## src/rtl/router_pkt_fifo.sv

```systemverilog
// Packet-aware output-channel FIFO: stores {header flag, data}, tracks fill level,
// and counts remaining packet bytes on the read side. Read data latency 1 cycle.
// Backpressure: writes while full and reads while empty are dropped (no state change).
// Optional macro ROUTER_PKT_FIFO_ERR_EN adds sticky overflow_err/underflow_err outputs.
module router_pkt_fifo #(
  parameter int DATA_WIDTH = 8,
  parameter int DEPTH      = 16,
  parameter int AFULL_LVL  = 14,
  localparam int AW        = $clog2(DEPTH)
) (
  input  logic                  clock,
  input  logic                  resetn,
  input  logic                  soft_reset,
  input  logic                  write_enb,
  input  logic                  lfd_state,
  input  logic [DATA_WIDTH-1:0] data_in,
  input  logic                  read_enb,
  output logic [DATA_WIDTH-1:0] data_out,
  output logic                  empty,
  output logic                  full,
  output logic                  almost_full,
  output logic [AW:0]           fill_level,
  output logic                  pkt_busy,
`ifdef ROUTER_PKT_FIFO_ERR_EN
  output logic                  pkt_done,
  output logic                  overflow_err,
  output logic                  underflow_err
`else
  output logic                  pkt_done
`endif
);

  // Remaining-byte counter width: holds header length field plus one.
  localparam int CW = DATA_WIDTH - 1;
  localparam logic [AW:0] AFULL_CNT = (AW+1)'(AFULL_LVL);

  logic [DATA_WIDTH:0]   mem_q [DEPTH];
  logic [AW:0]           wr_ptr_q, rd_ptr_q;
  logic                  hdr_q;
  logic [CW-1:0]         cnt_q, cnt_d;
  logic                  done_q, done_d;
  logic [DATA_WIDTH-1:0] dout_q;
  logic                  wr_acc, rd_acc;
  logic [DATA_WIDTH:0]   rd_word;

  assign empty       = (wr_ptr_q == rd_ptr_q);
  assign full        = (wr_ptr_q[AW] != rd_ptr_q[AW]) &&
                       (wr_ptr_q[AW-1:0] == rd_ptr_q[AW-1:0]);
  assign fill_level  = wr_ptr_q - rd_ptr_q;
  assign almost_full = (fill_level >= AFULL_CNT);
  assign pkt_busy    = (cnt_q != '0);
  assign pkt_done    = done_q;
  assign data_out    = dout_q;

  assign wr_acc  = write_enb && !full;
  assign rd_acc  = read_enb && !empty;
  assign rd_word = mem_q[rd_ptr_q[AW-1:0]];

  // Next remaining-byte count: a header read (re)loads, a payload read counts down.
  always_comb begin
    cnt_d  = cnt_q;
    done_d = 1'b0;
    if (rd_acc) begin
      if (rd_word[DATA_WIDTH]) begin
        cnt_d = CW'(rd_word[DATA_WIDTH-1:2]) + CW'(1);
      end else if (cnt_q != '0) begin
        cnt_d  = cnt_q - CW'(1);
        done_d = (cnt_q == CW'(1));
      end
    end
  end

  // Storage array; contents are not reset, only the pointers are.
  always_ff @(posedge clock) begin
    if (wr_acc && !soft_reset) begin
      mem_q[wr_ptr_q[AW-1:0]] <= {hdr_q, data_in};
    end
  end

  // Pointers, header-flag delay, read data register and packet counter.
  always_ff @(posedge clock or negedge resetn) begin
    if (!resetn) begin
      wr_ptr_q <= '0;
      rd_ptr_q <= '0;
      hdr_q    <= 1'b0;
      cnt_q    <= '0;
      done_q   <= 1'b0;
      dout_q   <= '0;
    end else if (soft_reset) begin
      wr_ptr_q <= '0;
      rd_ptr_q <= '0;
      hdr_q    <= 1'b0;
      cnt_q    <= '0;
      done_q   <= 1'b0;
      dout_q   <= '0;
    end else begin
      hdr_q  <= lfd_state;
      cnt_q  <= cnt_d;
      done_q <= done_d;
      if (wr_acc) wr_ptr_q <= wr_ptr_q + 1'b1;
      if (rd_acc) begin
        rd_ptr_q <= rd_ptr_q + 1'b1;
        dout_q   <= rd_word[DATA_WIDTH-1:0];
      end
    end
  end

`ifdef ROUTER_PKT_FIFO_ERR_EN
  logic ovf_q, unf_q;
  assign overflow_err  = ovf_q;
  assign underflow_err = unf_q;

  // Sticky error flags for dropped requests; only a reset or flush clears them.
  always_ff @(posedge clock or negedge resetn) begin
    if (!resetn) begin
      ovf_q <= 1'b0;
      unf_q <= 1'b0;
    end else if (soft_reset) begin
      ovf_q <= 1'b0;
      unf_q <= 1'b0;
    end else begin
      if (write_enb && full) ovf_q <= 1'b1;
      if (read_enb && empty) unf_q <= 1'b1;
    end
  end
`endif

endmodule

```

## config.mk

```make
export PLATFORM = asap7
export DESIGN_NAME = router_pkt_fifo
export DESIGN_NICKNAME = d
export VERILOG_FILES = /design/src/rtl/router_pkt_fifo.sv
export SDC_FILE = /design/constraint.sdc
export NUM_CORES = 1
export LEC_CHECK = 0
export ABC_AREA = 1
export BUFFER_PORTS_ARGS = -buffer_cell BUFx2_ASAP7_75t_R
export CORE_UTILIZATION = 45
export CORNER = TC
export DETAILED_ROUTE_END_ITERATION = 7
export PLACE_DENSITY = 0.64
export SLEW_MARGIN = 20
export SYNTH_ARGS = -nofsm -noshare
export SYNTH_HDL_FRONTEND = slang
export SYNTH_SLANG_ARGS = --single-unit
```

## constraint.sdc

```tcl
# times in ps, capacitances in fF
create_clock -name clock -period 760 [get_ports clock]
set_input_delay 38 -clock clock [delete_from_list [all_inputs] [get_ports clock]]
set_output_delay 38 -clock clock [all_outputs]
set_load 5 [all_outputs]
```

### Word-level counts from Yosys, hierarchy flattened

Memory sizes are Yosys's and may differ from the RTL's.
Cells that the tools add are included.

* shift-type cells: 0
* bitwise operators: 0
* mux-type cells: 17
* magnitude comparators: 1
* add/subtract/negate cells: 5
* reductions and logical operators: 12
* multipliers: 0
* eq/ne operators: 4
* div/mod/pow operators: 0

Operator list (count)
* $mux W7: 4
* $mux W5: 4
* $mux W8: 2
* $add A5 B1 Y5 const B: 2
* $add A6 B1 Y7 const B: 1
* $eq A7 B1 Y1 const B: 1
* $mux W1: 7
* $reduce_bool A7 Y1: 1
* $sub A7 B1 Y7 const B: 1
* $eq A5 B5 Y1: 1
* $ge A5 B4 Y1 const B: 1
* $sub A5 B5 Y5: 1
* $eq A4 B4 Y1: 1
* $logic_and A1 B1 Y1: 4
* $reduce_bool A2 Y1: 2
* $logic_not A1 Y1: 3
* $reduce_bool A3 Y1: 1
* $reduce_and A2 Y1: 1
* $ne A1 B1 Y1: 1

* output and inout bits: 18
* input bits: 14
* bits in latches: 0
* memories: 1
* bits in writable memories: 144
* flip-flop bits (word level): 27
* ROM bits: 0
* word-level logic and storage cells: 46

Memories
* mem_q: depth 16, width 9, rd ports 1, clocked after Yosys merged registers in 0, write ports 1, line 37 `logic [DATA_WIDTH:0] mem_q [DEPTH];`

### Depth between registers and ports, before layout

Gate-level depths: netlist of run 1.

* depth in word-level cells: 7
* mapped depth: 14
* mapped depth without buffers: 12

### Worst setup path after synthesis of run 1

No wires, ideal clock.

* path type: reg-to-output
* start: register rd_ptr_q[1]
* end: output port almost_full
* cell stages (with the launch flop): 11
* arrival: 472.8 ps
* buffers on the path: 4
* slack: 249.2 ps
* cells stage by stage: DFFASRHQNx1 -> BUFx3 -> INVx2 -> BUFx3 -> BUFx2 -> BUFx2 -> FAx1 -> INVx1 -> FAx1 -> AND2x2 -> AO21x1

* longest elaborated chain between the ends: 2

RTL lines
* start, declared: line 38 `logic [AW:0] wr_ptr_q, rd_ptr_q;`
* start signal, assigned: line 102 `rd_ptr_q <= rd_ptr_q + 1'b1;`
* $sub A5 B5 Y5: line 49 `assign fill_level = wr_ptr_q - rd_ptr_q;`
* named net fill_level[2]: line 22 `output logic [AW:0] fill_level,`
* $ge A5 B4 Y1: line 50 `assign almost_full = (fill_level >= AFULL_CNT);`
* end, declared: line 21 `output logic almost_full,`

The timed path passes the listed nets, and every way through them passes these cells.

### Worst setup path after layout of run 1

* start: register rd_ptr_q[0]
* end: output port almost_full

* longest elaborated chain between the ends: 2

RTL lines (line)
* $sub A5 B5 Y5: 49
* $ge A5 B4 Y1: 50

Every way passes these cells.

==> results of run 1 <==
layout by cell type (no fill, tap or decap), types with 38 or more instances in the layout:
cell,count
OAI21x1,71
AOI21x1,41
BUFx2,48
INVx1,66
NOR2x1,201
NAND2x1,74
OA21x2,38
DFFHQNx1,144
AO21x1,143
state kept, by name (all words and copies together) (netlist names):
signal    count
mem_q       144
rd_ptr_q      5
wr_ptr_q      5
hdr_q         1
pkt_done      1
data_out      8
cnt_q         7
worst max-delay path by stage:
stage                             from                   end  slack (ps)  cells after the start
4_1_cts        rd_ptr_q[0]$_DFFE_PN0P_           almost_full         177                      9
5_1_grt        rd_ptr_q[0]$_DFFE_PN0P_           almost_full         154                      9
6_report       rd_ptr_q[0]$_DFFE_PN0P_           almost_full         176                      9
3_3_place_gp   rd_ptr_q[1]$_DFFE_PN0P_  cnt_q[6]$_DFFE_PN0P_         225                     10
2_1_floorplan  rd_ptr_q[1]$_DFFE_PN0P_           almost_full         249                     10
3_5_place_dp   rd_ptr_q[1]$_DFFE_PN0P_  cnt_q[0]$_DFFE_PN0P_         217                     10
worst reg2reg max path: stages (launching register included):
cell and delay (ps):
DFFASRHQNx1 56, BUFx3 58, INVx2 92, NAND2x1 90, OA21x2 42, OA211x2 28
NOR2x1 14, NOR2x1 60, AND2x2 57, NOR2x1 19, OAI22x1 14
logic make-up (layout without fill, tap and decap cells):
group	Yosys count	count (layout)
buffers and inverters	133	159
and+or+nand+nor	347	347
other	1	27
DFF	171	171
adders and majority gates	3	3
AOI/OAI and AO/OA	325	325
xor gates and xnor gates	13	13
power by group through the flow:
stage / Combinational, mW / Sequential (mW) / Clock [mW]
floorplan: 0.198 / 0.327 / 0
global placement: 0.221 / 0.332 / 0
finish: 0.223 / 0.322 / 0.246
detailed placement: 0.221 / 0.332 / 0
global route: 0.234 / 0.323 / 0.256
CTS: 0.224 / 0.323 / 0.247
repair_timing:
action,CTS,global route
gates resized for setup,0,0
hold buffers,16,1
hold endpoints to repair,125,1
endpoints found under the setup margin,0,0
final cells by class:
cell class | count | area (um2) | share of cell area [%]
Clock buffer | 19 | 3.92 | 2.81
Clock inverter | 13 | 3.02 | 2.16
Inverter | 71 | 3.21 | 2.30
Multi-Input combinational cell | 688 | 68.2 | 48.8
Sequential cell | 171 | 52.2 | 37.4
Tap cell | 124 | 3.62 | 2.59
Tie cell | 27 | 1.18 | 0.846
Timing Repair Buffer | 56 | 4.32 | 3.09
metrics by stage:
stage	setup slack (ps)	hold WS (ps)	power (mW)	utilization (%)
after floorplan	249	16.8	0.524	-
after global placement	225	57.1	0.553	46.5
after detailed placement	217	57.0	0.553	46.5
after CTS	177	0.927	0.793	49.3
after global routing	154	6.06	0.813	49.4
final	176	8.67	0.791	49.4
routing by layer:
| layer | part of all wire, % | up-vias | global-route usage (%) |
|---|---|---|---|
| M3 | 48 | 352 | 18.0 |
| M2 | 44 | 4674 | 22.6 |
| M5 | 0.91 | 0 | 1.39 |
| M7 | 0 | - | 0 |
| M6 | 0 | 0 | 0 |
| M4 | 7.2 | 22 | 2.46 |
| M1 | - | 3291 | - |
==> results.md, run 1 <==
- Status: complete, no violations
- XOR/XNOR Fraction of Synth Area: 1.65%
- Number of setup violations in the final report: 0
- Hold_sp: soft_reset
- DR vias: 8339
- Inst Count DP: 1120
- Worst clock skew: 8.25 ps
- Syn Area/Cell: 0.130 um2
- Detail Route M4 WL: 190 um
- Crit path max fanout: 54
- Crit path DAT: 546 ps
- P_sw: 0.277 mW
- Remaining Overflow, GRT: 0
- Hold Crit Depth: 4
- CP max-delay cell: DFFASRHQNx1
- CTS clk-pin slew, worst paths: 19 ps
- Skew-Pair Late Insertion Delay: 90 ps
- GRT Total Usage: 9.13%
- Setup TNS: 0 ps
- Vias in the first global route: 7513
- Core Box Area: 283 um2
- Area post-placement: 131 um2
- Post-synthesis simple-gate area fraction: 24.5%
- Internal power: 0.513 mW
- Crit-path max cell delay: 136 ps
- Register area share after synthesis: 40.4%
- Yosys cell types: 41
- Combinational power share: 28.2%
- CP required: 722 ps
- Clk buf depth: 2
- Final Max Tran Viols: 0
- Syn Inst Count: 993
- Die area: 359 um2
- Filler cells: 1426
- Min Clock Period, post-route: 584 ps
- Vias per cell: 7.13
- Num rows: 62
- Synth area leader: DFFHQNx1
- Max VDD drop: 1.66 mV
- R2R Setup Slk: 207 ps
- R2R Path End: cnt_q[6]$_DFFE_PN0P_
- Setup Fix Bufs, Post-CTS: 0
- Largest net degree at the start of global routing: 55
- Final instance area: 140 um2
- Synth top cells by count: NOR2x1 (201), DFFHQNx1 (144), AO21x1 (143), NAND2x1 (74), OAI21x1 (71)
- Final net count: 1049
- First-pass GRT wire length: 4120 um
- Most frequent cell after synthesis: NOR2x1
- Sw frac: 35.1%
- Post-synthesis compound-gate area fraction: 26.1%
- Io pins: 32
- CTS Root Cell: BUFx4
- TritonCTS clock tree: built
- RSZ-0062 raised after global routing: no
- Post-synth top flop: DFFHQNx1
- H-tree Lvls: 4
- Total Wirelength: 2640 um
- Length of routed wiring on M2: 1170 um
- M3 wire length: 1260 um
- Final cycle utilization of the critical path: 76.8%
- CTS Buf Count: 17
- Die Wd: 19.0 um
- Post-Synthesis Cell Area: 129 um2
- Non-filler instance count after layout: 1169
- Sequential power share: 40.7%
- Crit path max-delay family: flip-flops
- Die Y: 19.0 um
- RR Startpoint: rd_ptr_q[1]$_DFFE_PN0P_
- Lkg Pwr: 121 nW
- GP Congestion: 0.564
- CP Cell Sequence: BUFx6f, NOR2x1, FAx1, INVx1, FAx1, FAx1, INVx1, AO21x1, BUFx2
- Area Growth Syn to Fin: 7.98%
- Area contributors post-synth: DFFHQNx1 (32%), NOR2x1 (14%), AO21x1 (9.7%)
- Main combinational cell family by area after synthesis: compound AO/OA/AOI/OAI gates
- Synth top area share: 32.5%
- Critical path buffer and inverter count: 4
- Antenna Nets Post-Route: 0
- Slew @ Worst Pin: 189 ps
- Ys async rst share: 15.8%
- Starting Density: 45.7%
- Hold Crit Class: primary input to flop
- Diodes inserted: 0
- Wire length per cell: 2.26 um
- Share of layout cells above drive strength 1: 18.3%
- Slew HR: 40.9%
- Port buffer count: 31
- PD cells: 5660 nW/um2
- Initial DRT Pass Iterations: 4
- Hold Violations, Final: 0
- Type of origin of the critical path: flop
- Adder-Cell Fraction of Synth Area: 0.473%
- Max frequency: 1.71 GHz
- DRC errors left: 0
- Synth Warn #: 1
- Crit path kind: flop to primary output
- Hold Crit Endpoint: rd_ptr_q[4]$_DFFE_PN0P_
- Worst Setup End Kind: primary output
- Max Cap Viol: 0
- Detailed-placement wirelength estimate: 1780 um
- Power share of the clock group: 31.1%
- Starting DRT DRC Count: 198
- CTS sink count: 171
- Seq cells post-synth: 171
- FF-to-FF path depth: 10
- Cell mode on critical path: FAx1
Note: power is estimated with default switching activity, not from simulation.
==> inputs of run 2 (changes only) <==
clock period = 575 ps   (was 760 ps; I/O delays follow)
==> results.md, run 2 (synthesized netlist as in run 1, its figures left out) <==
- Clk buf depth: 2 (unchanged)
- Share of layout cells above drive strength 1: 19.1% (+0.77 points)
- Setup Fix Bufs, Post-CTS: 0 (unchanged)
- GRT Total Usage: 9.18% (+0.052 points)
- M2 Track Usage GR: 22.8% (+0.18 points)
- Hold Violations, Final: 0 (unchanged)
- CP max-delay cell: DFFASRHQNx1
- RR Startpoint: rd_ptr_q[0]$_DFFE_PN0P_
- GP Congestion: 0.587 (+4.0%)
- Max Cap Viol: 0 (unchanged)
- First-pass GRT wire length: 4120 um (unchanged)
- M4 Track Usage GR: 1.93% (-0.53 points)
- CTS sink count: 171 (unchanged)
- Max VDD drop: 2.10 mV (+27%)
- Gates resized, CTS repair: 0 (unchanged)
- FF-to-FF path depth: 10 (unchanged)
- Starting DRT DRC Count: 146 (-26%)
- Length of routed wiring on M2: 1180 um (+0.94%)
- M3 usage: 18.1% (+0.15 points)
- Worst clock skew: 7.58 ps (-0.666 ps)
- Worst hold slack: 2.30 ps (-6.37 ps)
- Initial DRT Pass Iterations: 4 (unchanged)
- Crit-path max cell delay: 84 ps (-52 ps)
- CTS Buf Count: 17 (unchanged)
- Skew-Pair Late Insertion Delay: 89 ps (about the same)
- Number of setup violations in the final report: 0 (unchanged)
- Vias per cell: 7.26 (+1.8%)
- Worst slack, placed: 114 ps (-102 ps)
- Final cycle utilization of the critical path: 83.5%
- Largest register FFs: 144 (unchanged)
- Most frequent cells in the layout: NOR2x1 (201), DFFHQNx1 (144), AO21x1 (143), NAND2x1 (74), OAI21x1 (71)
- Wire length per cell: 2.29 um (+1.2%)
- R2R Path End: mem_q[5][4]$_DFFE_PP_
- R2R Setup Slk: 107 ps (-100 ps)
- Die area: 359 um2 (unchanged)
- Lkg Pwr: 121 nW (+0.49%)
- Starting Density: 45.7% (unchanged)
- Core Box Area: 283 um2 (unchanged)
- Diodes inserted: 0 (unchanged)
- Area Growth Syn to Fin: 8.00% (about the same)
- DR vias: 8564 (+2.7%)
- Filler cells: 1506 (+5.6%)
- Final net count: 1059 (+0.95%)
- Crit path kind: flop to primary output
- PD cells: 7410 nW/um2 (+31%)
- Slew HR: 41.6% (+0.67 points)
- Status: complete, no violations
- Io pins: 32 (unchanged)
- Num rows: 62 (unchanged)
- CP required: 546 ps (-176 ps)
- Total Wirelength: 2700 um (+2.1%)
- CTS Root Cell: BUFx4
- Crit path DAT: 451 ps (-94 ps)
- Crit path max fanout: 42 (-22%)
- Largest net degree at the start of global routing: 67 (+22%)
- Antenna Nets Post-Route: 0 (unchanged)
- Detailed-placement wirelength estimate: 1770 um (-0.29%)
- Core Util, Final: 49.4% (about the same)
- Cell mode on critical path: FAx1
- DRC errors left: 0 (unchanged)
- Hold Crit Class: primary input to async pin
- PnR worst setup slack: 94.9 ps (-81.6 ps)
- Non-filler instance count after layout: 1179 (+0.86%)
- RSZ-0062 raised after global routing: no
- Max frequency: 2.08 GHz
- Inst Count DP: 1121 (+0.089%)
- Remaining Overflow, GRT: 0 (unchanged)
- Detail Route M4 WL: 200 um (+5.3%)
- Most common cell after layout, fill and taps aside: NOR2x1
- Type of origin of the critical path: flop
- Min Clock Period, post-route: 480 ps
- H-tree Lvls: 4 (unchanged)
- CTS clk-pin slew, worst paths: 18 ps (about the same)
- GR peak layer: M2
- TritonCTS clock tree: built
- Final Max Tran Viols: 0 (unchanged)
- Die Y: 19.0 um (unchanged)
- Vias in the first global route: 7481 (-0.43%)
- Slew @ Worst Pin: 187 ps (-2.15 ps)
- Die Wd: 19.0 um (unchanged)
- CP Cell Sequence: INVx2, BUFx6f, FAx1, INVx1, FAx1, FAx1, XNOR2x2, AO21x1, BUFx2
- Setup TNS: 0 ps (unchanged)
- Worst Setup End Kind: primary output
- M3 wire length: 1280 um (+1.5%)
- Port buffer count: 31 (unchanged)
run 2: cell types whose count changed in the layout (fill, tap and decap cells not counted), sizes merged:
cell     change
BUF         +11
CKINVDC      -3
INV          +2
run 2: timing repair:
action                     4_1_cts  5_1_grt
hold endpoints to repair       142       13
hold buffers                    23        3
setup endpoints to repair        0        0
run 2: cell type report:
type	instances	area, um2	share of cell area [%]
Clock inverter	12	2.04	1.46
Multi-Input combinational cell	688	68.2	48.8
Tap cell	124	3.62	2.59
Tie cell	27	1.18	0.845
Timing Repair Buffer	66	5.12	3.66
Clock buffer	20	4.13	2.95
Inverter	71	3.21	2.30
Sequential cell	171	52.2	37.4
run 2: where the power goes:
part / leakage, nW / internal, mW / switching (mW) / total [mW]
registers: 35.1 / 0.393 / 0.0319 / 0.425
clock network: 7.66 / 0.162 / 0.150 / 0.312
logic: 78.6 / 0.127 / 0.171 / 0.298
total: 121 / 0.682 / 0.353 / 1.03
run 2: per-stage QoR:
stage / power (mW) / cell area, um2
floorplan: 0.693 / 130
detailed placement: 0.731 / 132
global route: 1.06 / 140
global placement: 0.731 / 132
CTS: 1.04 / 139
finish: 1.03 / 140
run 2: worst max path at each step:
stage / endpoint / cells after the start / slack [ps] / from
floorplan: almost_full / 10 / 73 / rd_ptr_q[1]$_DFFE_PN0P_
finish: almost_full / 9 / 95 / rd_ptr_q[1]$_DFFE_PN0P_
global route: almost_full / 9 / 78 / rd_ptr_q[1]$_DFFE_PN0P_
CTS: almost_full / 9 / 89 / rd_ptr_q[1]$_DFFE_PN0P_
global placement: mem_q[5][5]$_DFFE_PP_ / 10 / 113 / rd_ptr_q[0]$_DFFE_PN0P_
detailed placement: cnt_q[5]$_DFFE_PN0P_ / 10 / 114 / rd_ptr_q[0]$_DFFE_PN0P_
run 2: critical path, delay by kind of cell, from the launching register on:
| family | cells | cell delay, ps |
|---|---|---|
| buffers and inverters | 4 | 116 |
| adder cells (fa/ha/maj) | 3 | 96 |
| flip-flops | 1 | 84 |
| XOR/XNOR | 1 | 44 |
| AO/OA/AOI/OAI | 1 | 22 |
run 2: routing by layer:
| metal | vias to the layer above | part of all wire [%] |
|---|---|---|
| M7 | - | 0 |
| M6 | 0 | 0 |
| M5 | 0 | 1.4 |
| M4 | 40 | 7.4 |
| M3 | 377 | 47 |
| M2 | 4837 | 44 |
| M1 | 3310 | - |
==> inputs of run 3 (changes only) <==
ABC_AREA = 0   (was 1)
clock period = 490 ps   (was 575 ps; I/O delays follow)
==> results.md, run 3 <==
- Area contributors post-synth: DFFHQNx1 (34%), NAND2x1 (8.6%), AO21x1 (8.2%)
- Diodes inserted: 0 (unchanged)
- Most frequent cells in the layout: DFFHQNx1 (144), NAND2x1 (122), AO21x1 (117), INVx1 (88), OA21x2 (84)
- CTS Buf Count: 17 (unchanged)
- H-tree Lvls: 4 (unchanged)
- Power share of the clock group: 29.7% (-0.4 points)
- PnR worst setup slack: 23.4 ps (-71.4 ps)
- Clk buf depth: 2 (unchanged)
- CP Cell Sequence: INVx3, FAx1, INVx1, FAx1, FAx1, INVx1, AND3x1, OR2x2, BUFx2
- Die area: 348 um2 (-3.2%)
- Hold Violations, Final: 0 (unchanged)
- Vias in the first global route: 7443 (-0.51%)
- Most frequent cell after synthesis: DFFHQNx1
- Max VDD drop: 4.90 mV (+130%)
- Register Area: 52.2 um2 (unchanged)
- Sw frac: 31.7% (-2.4 points)
- Type of origin of the critical path: flop
- CP required: 466 ps (-81 ps)
- CTS Root Cell: BUFx4
- Num rows: 61 (-1.6%)
- Wire length per cell: 2.28 um (-0.23%)
- Crit-path max cell delay: 86 ps (+2 ps)
- Syn Inst Count: 946 (-4.7%)
- Filler cells: 1421 (-5.6%)
- Largest net degree at the start of global routing: 84 (+25%)
- Detailed-placement wirelength estimate: 1670 um (-6.0%)
- Share of layout cells above drive strength 1: 33.5% (+14 points)
- Remaining Overflow, GRT: 0 (unchanged)
- TritonCTS clock tree: built
- Crit path max-delay family: adder cells
- PD cells: 9310 nW/um2 (+26%)
- Number of setup violations in the final report: 0 (unchanged)
- Die Wd: 18.6 um (-1.6%)
- Core Util, Final: 49.2% (-0.22 points)
- Critical path buffer and inverter count: 4 (unchanged)
- Max Cap Viol: 0 (unchanged)
- Syn Area/Cell: 0.132 um2 (+1.2%)
- Cell mode on critical path: FAx1
- Starting Density: 45.7% (-0.057 points)
- Combinational power share: 29.5% (+0.7 points)
- CTS sink count: 171 (unchanged)
- Crit path kind: flop to primary output
- Ys async rst share: 15.8% (unchanged)
- Starting DRT DRC Count: 163 (+12%)
- Setup TNS: 0 ps (unchanged)
- Crit path max fanout: 26 (-38%)
- Synth top area share: 33.7% (+1.2 points)
- First-pass GRT wire length: 3950 um (-4.0%)
- Worst hold slack: 1.09 ps (-1.21 ps)
- P_sw: 0.396 mW (+12%)
- Final net count: 1005 (-5.1%)
- Total Wirelength: 2560 um (-5.0%)
- Core Box Area: 273 um2 (-3.5%)
- Worst Setup End Kind: primary output
- DR vias: 8379 (-2.2%)
- Internal power: 0.854 mW (+25%)
- DRC errors left: 0 (unchanged)
- Lkg Pwr: 122 nW (+0.79%)
- Post-synth top flop: DFFHQNx1
- Die Y: 18.6 um (-1.6%)
- Final Max Tran Viols: 0 (unchanged)
- Skew-Pair Late Insertion Delay: 87 ps (-2 ps)
- Port buffer count: 31 (unchanged)
- Worst clock skew: 7.16 ps (-0.423 ps)
- Slew HR: 49.8% (+8.1 points)
- Seq cells post-synth: 171 (unchanged)
- Synth top cells by count: DFFHQNx1 (144), NAND2x1 (122), AO21x1 (117), INVx1 (89), OA21x2 (84)
- Io pins: 32 (unchanged)
- Status: complete, no violations
- Max frequency: 2.14 GHz
- Area Growth Syn to Fin: 7.66%
- Register area share after synthesis: 41.9% (+1.5 points)
- Largest register FFs: 144 (unchanged)
- Sequential power share: 40.8% (-0.3 points)
- Worst slack, placed: 96.3 ps (-17.9 ps)
- Final cycle utilization of the critical path: 95.2%
- Min Clock Period, post-route: 467 ps
- Post-Synthesis Cell Area: 125 um2 (-3.6%)
- CP max-delay cell: DFFASRHQNx1
- Crit path DAT: 442 ps (-9 ps)
- Vias per cell: 7.46 (+2.7%)
- Slew @ Worst Pin: 161 ps (-26.1 ps)
- GP Congestion: 0.538 (-8.3%)
- Hold Crit Class: primary input to flop
- Synth Warn #: 1 (unchanged)
- Area occupied by multi-input gates: 62.2 um2 (-8.9%)
- Yosys cell types: 43 (+4.9%)
- Antenna Nets Post-Route: 0 (unchanged)
- CTS clk-pin slew, worst paths: 17 ps (about the same)
- Most common cell after layout, fill and taps aside: DFFHQNx1
- Synth area leader: DFFHQNx1
- GRT Total Usage: 9.07% (-0.11 points)
- Initial DRT Pass Iterations: 4 (unchanged)
## run 3: cell type report
class | instances | area share (%)
repair buffers | 63 | 3.73
tie cells | 27 | 0.880
clock inverters | 11 | 1.33
flip-flops and latches | 171 | 38.9
clock buffers | 21 | 3.19
multi-input cells | 617 | 46.3
well taps | 122 | 2.65
inverters | 91 | 3.01
## run 3: cells by family (layout without fill, tap and decap cells)
| logic type | Yosys count | count (layout) | share of synthesized area, % |
|---|---|---|---|
| buffers and inverters | 157 | 186 | 8.22 |
| other | 1 | 27 | 0.0351 |
| XOR/XNOR | 17 | 17 | 2.23 |
| flip-flops | 171 | 171 | 41.9 |
| AND/OR/NAND/NOR | 294 | 294 | 21.8 |
| AO/OA/AOI/OAI | 303 | 303 | 25.4 |
| adder cells (fa/ha/maj) | 3 | 3 | 0.491 |
## run 3: final timing paths
| check | slack (ps) | to | start | cells after the start |
|---|---|---|---|---|
| setup reg to reg | 71 | cnt_q[5]$_DFFE_PN0P_ | rd_ptr_q[0]$_DFFE_PN0P_ | 8 |
| min in group asynchronous | 15 | data_out[2]$_DFFE_PN0P_ | resetn | 5 |
| max in group asynchronous | 432 | hdr_q$_DFF_PN0_ | resetn | 5 |
| hold reg to reg | 53 | mem_q[7][7]$_DFFE_PP_ | mem_q[7][7]$_DFFE_PP_ | 1 |
| setup / recovery | 23 | almost_full | rd_ptr_q[1]$_DFFE_PN0P_ | 9 |
| hold / removal | 1 | mem_q[5][5]$_DFFE_PP_ | data_in[5] | 3 |
## run 3: stage by stage
stage          area (um2)  std cells  total power, mW
2_1_floorplan         126        972            0.844
3_3_place_gp          127       1069            0.888
3_5_place_dp          127       1069            0.887
4_1_cts               134       1120             1.25
5_1_grt               134       1123             1.28
6_report              134       1123             1.25
## run 3: timing repair
| action | CTS | global route |
|---|---|---|
| hold endpoints to repair | 161 | 2 |
| hold buffers | 19 | 1 |
| endpoints found under the setup margin | 0 | 1 |
| gates resized for setup | 0 | 1 |
| setup buffers | 0 | 2 |
## run 3: power groups by stage
stage	Combinational, mW	Clock [mW]	Sequential [mW]
6_report	0.368	0.371	0.510
5_1_grt	0.385	0.386	0.513
4_1_cts	0.368	0.374	0.511
3_5_place_dp	0.363	0	0.524
3_3_place_gp	0.363	0	0.524
2_1_floorplan	0.326	0	0.519
## run 3: worst register-to-register path, stage by stage (launching register included)
cell and delay (ps):
DFFASRHQNx1 82, BUFx10 46, NAND2x1 80, OA211x2 33, OA33x2 27, AND2x2 33, AND5x1 51, XOR2x2 29
AO32x1 31
## run 3: metal layers
metal	vias up	track usage (%)	routed length [um]
M7	-	0	0
M6	0	0	0
M5	0	1.72	31
M4	32	1.97	196
M3	418	18.5	1260
M2	4698	22.0	1070
M1	3231	-	-
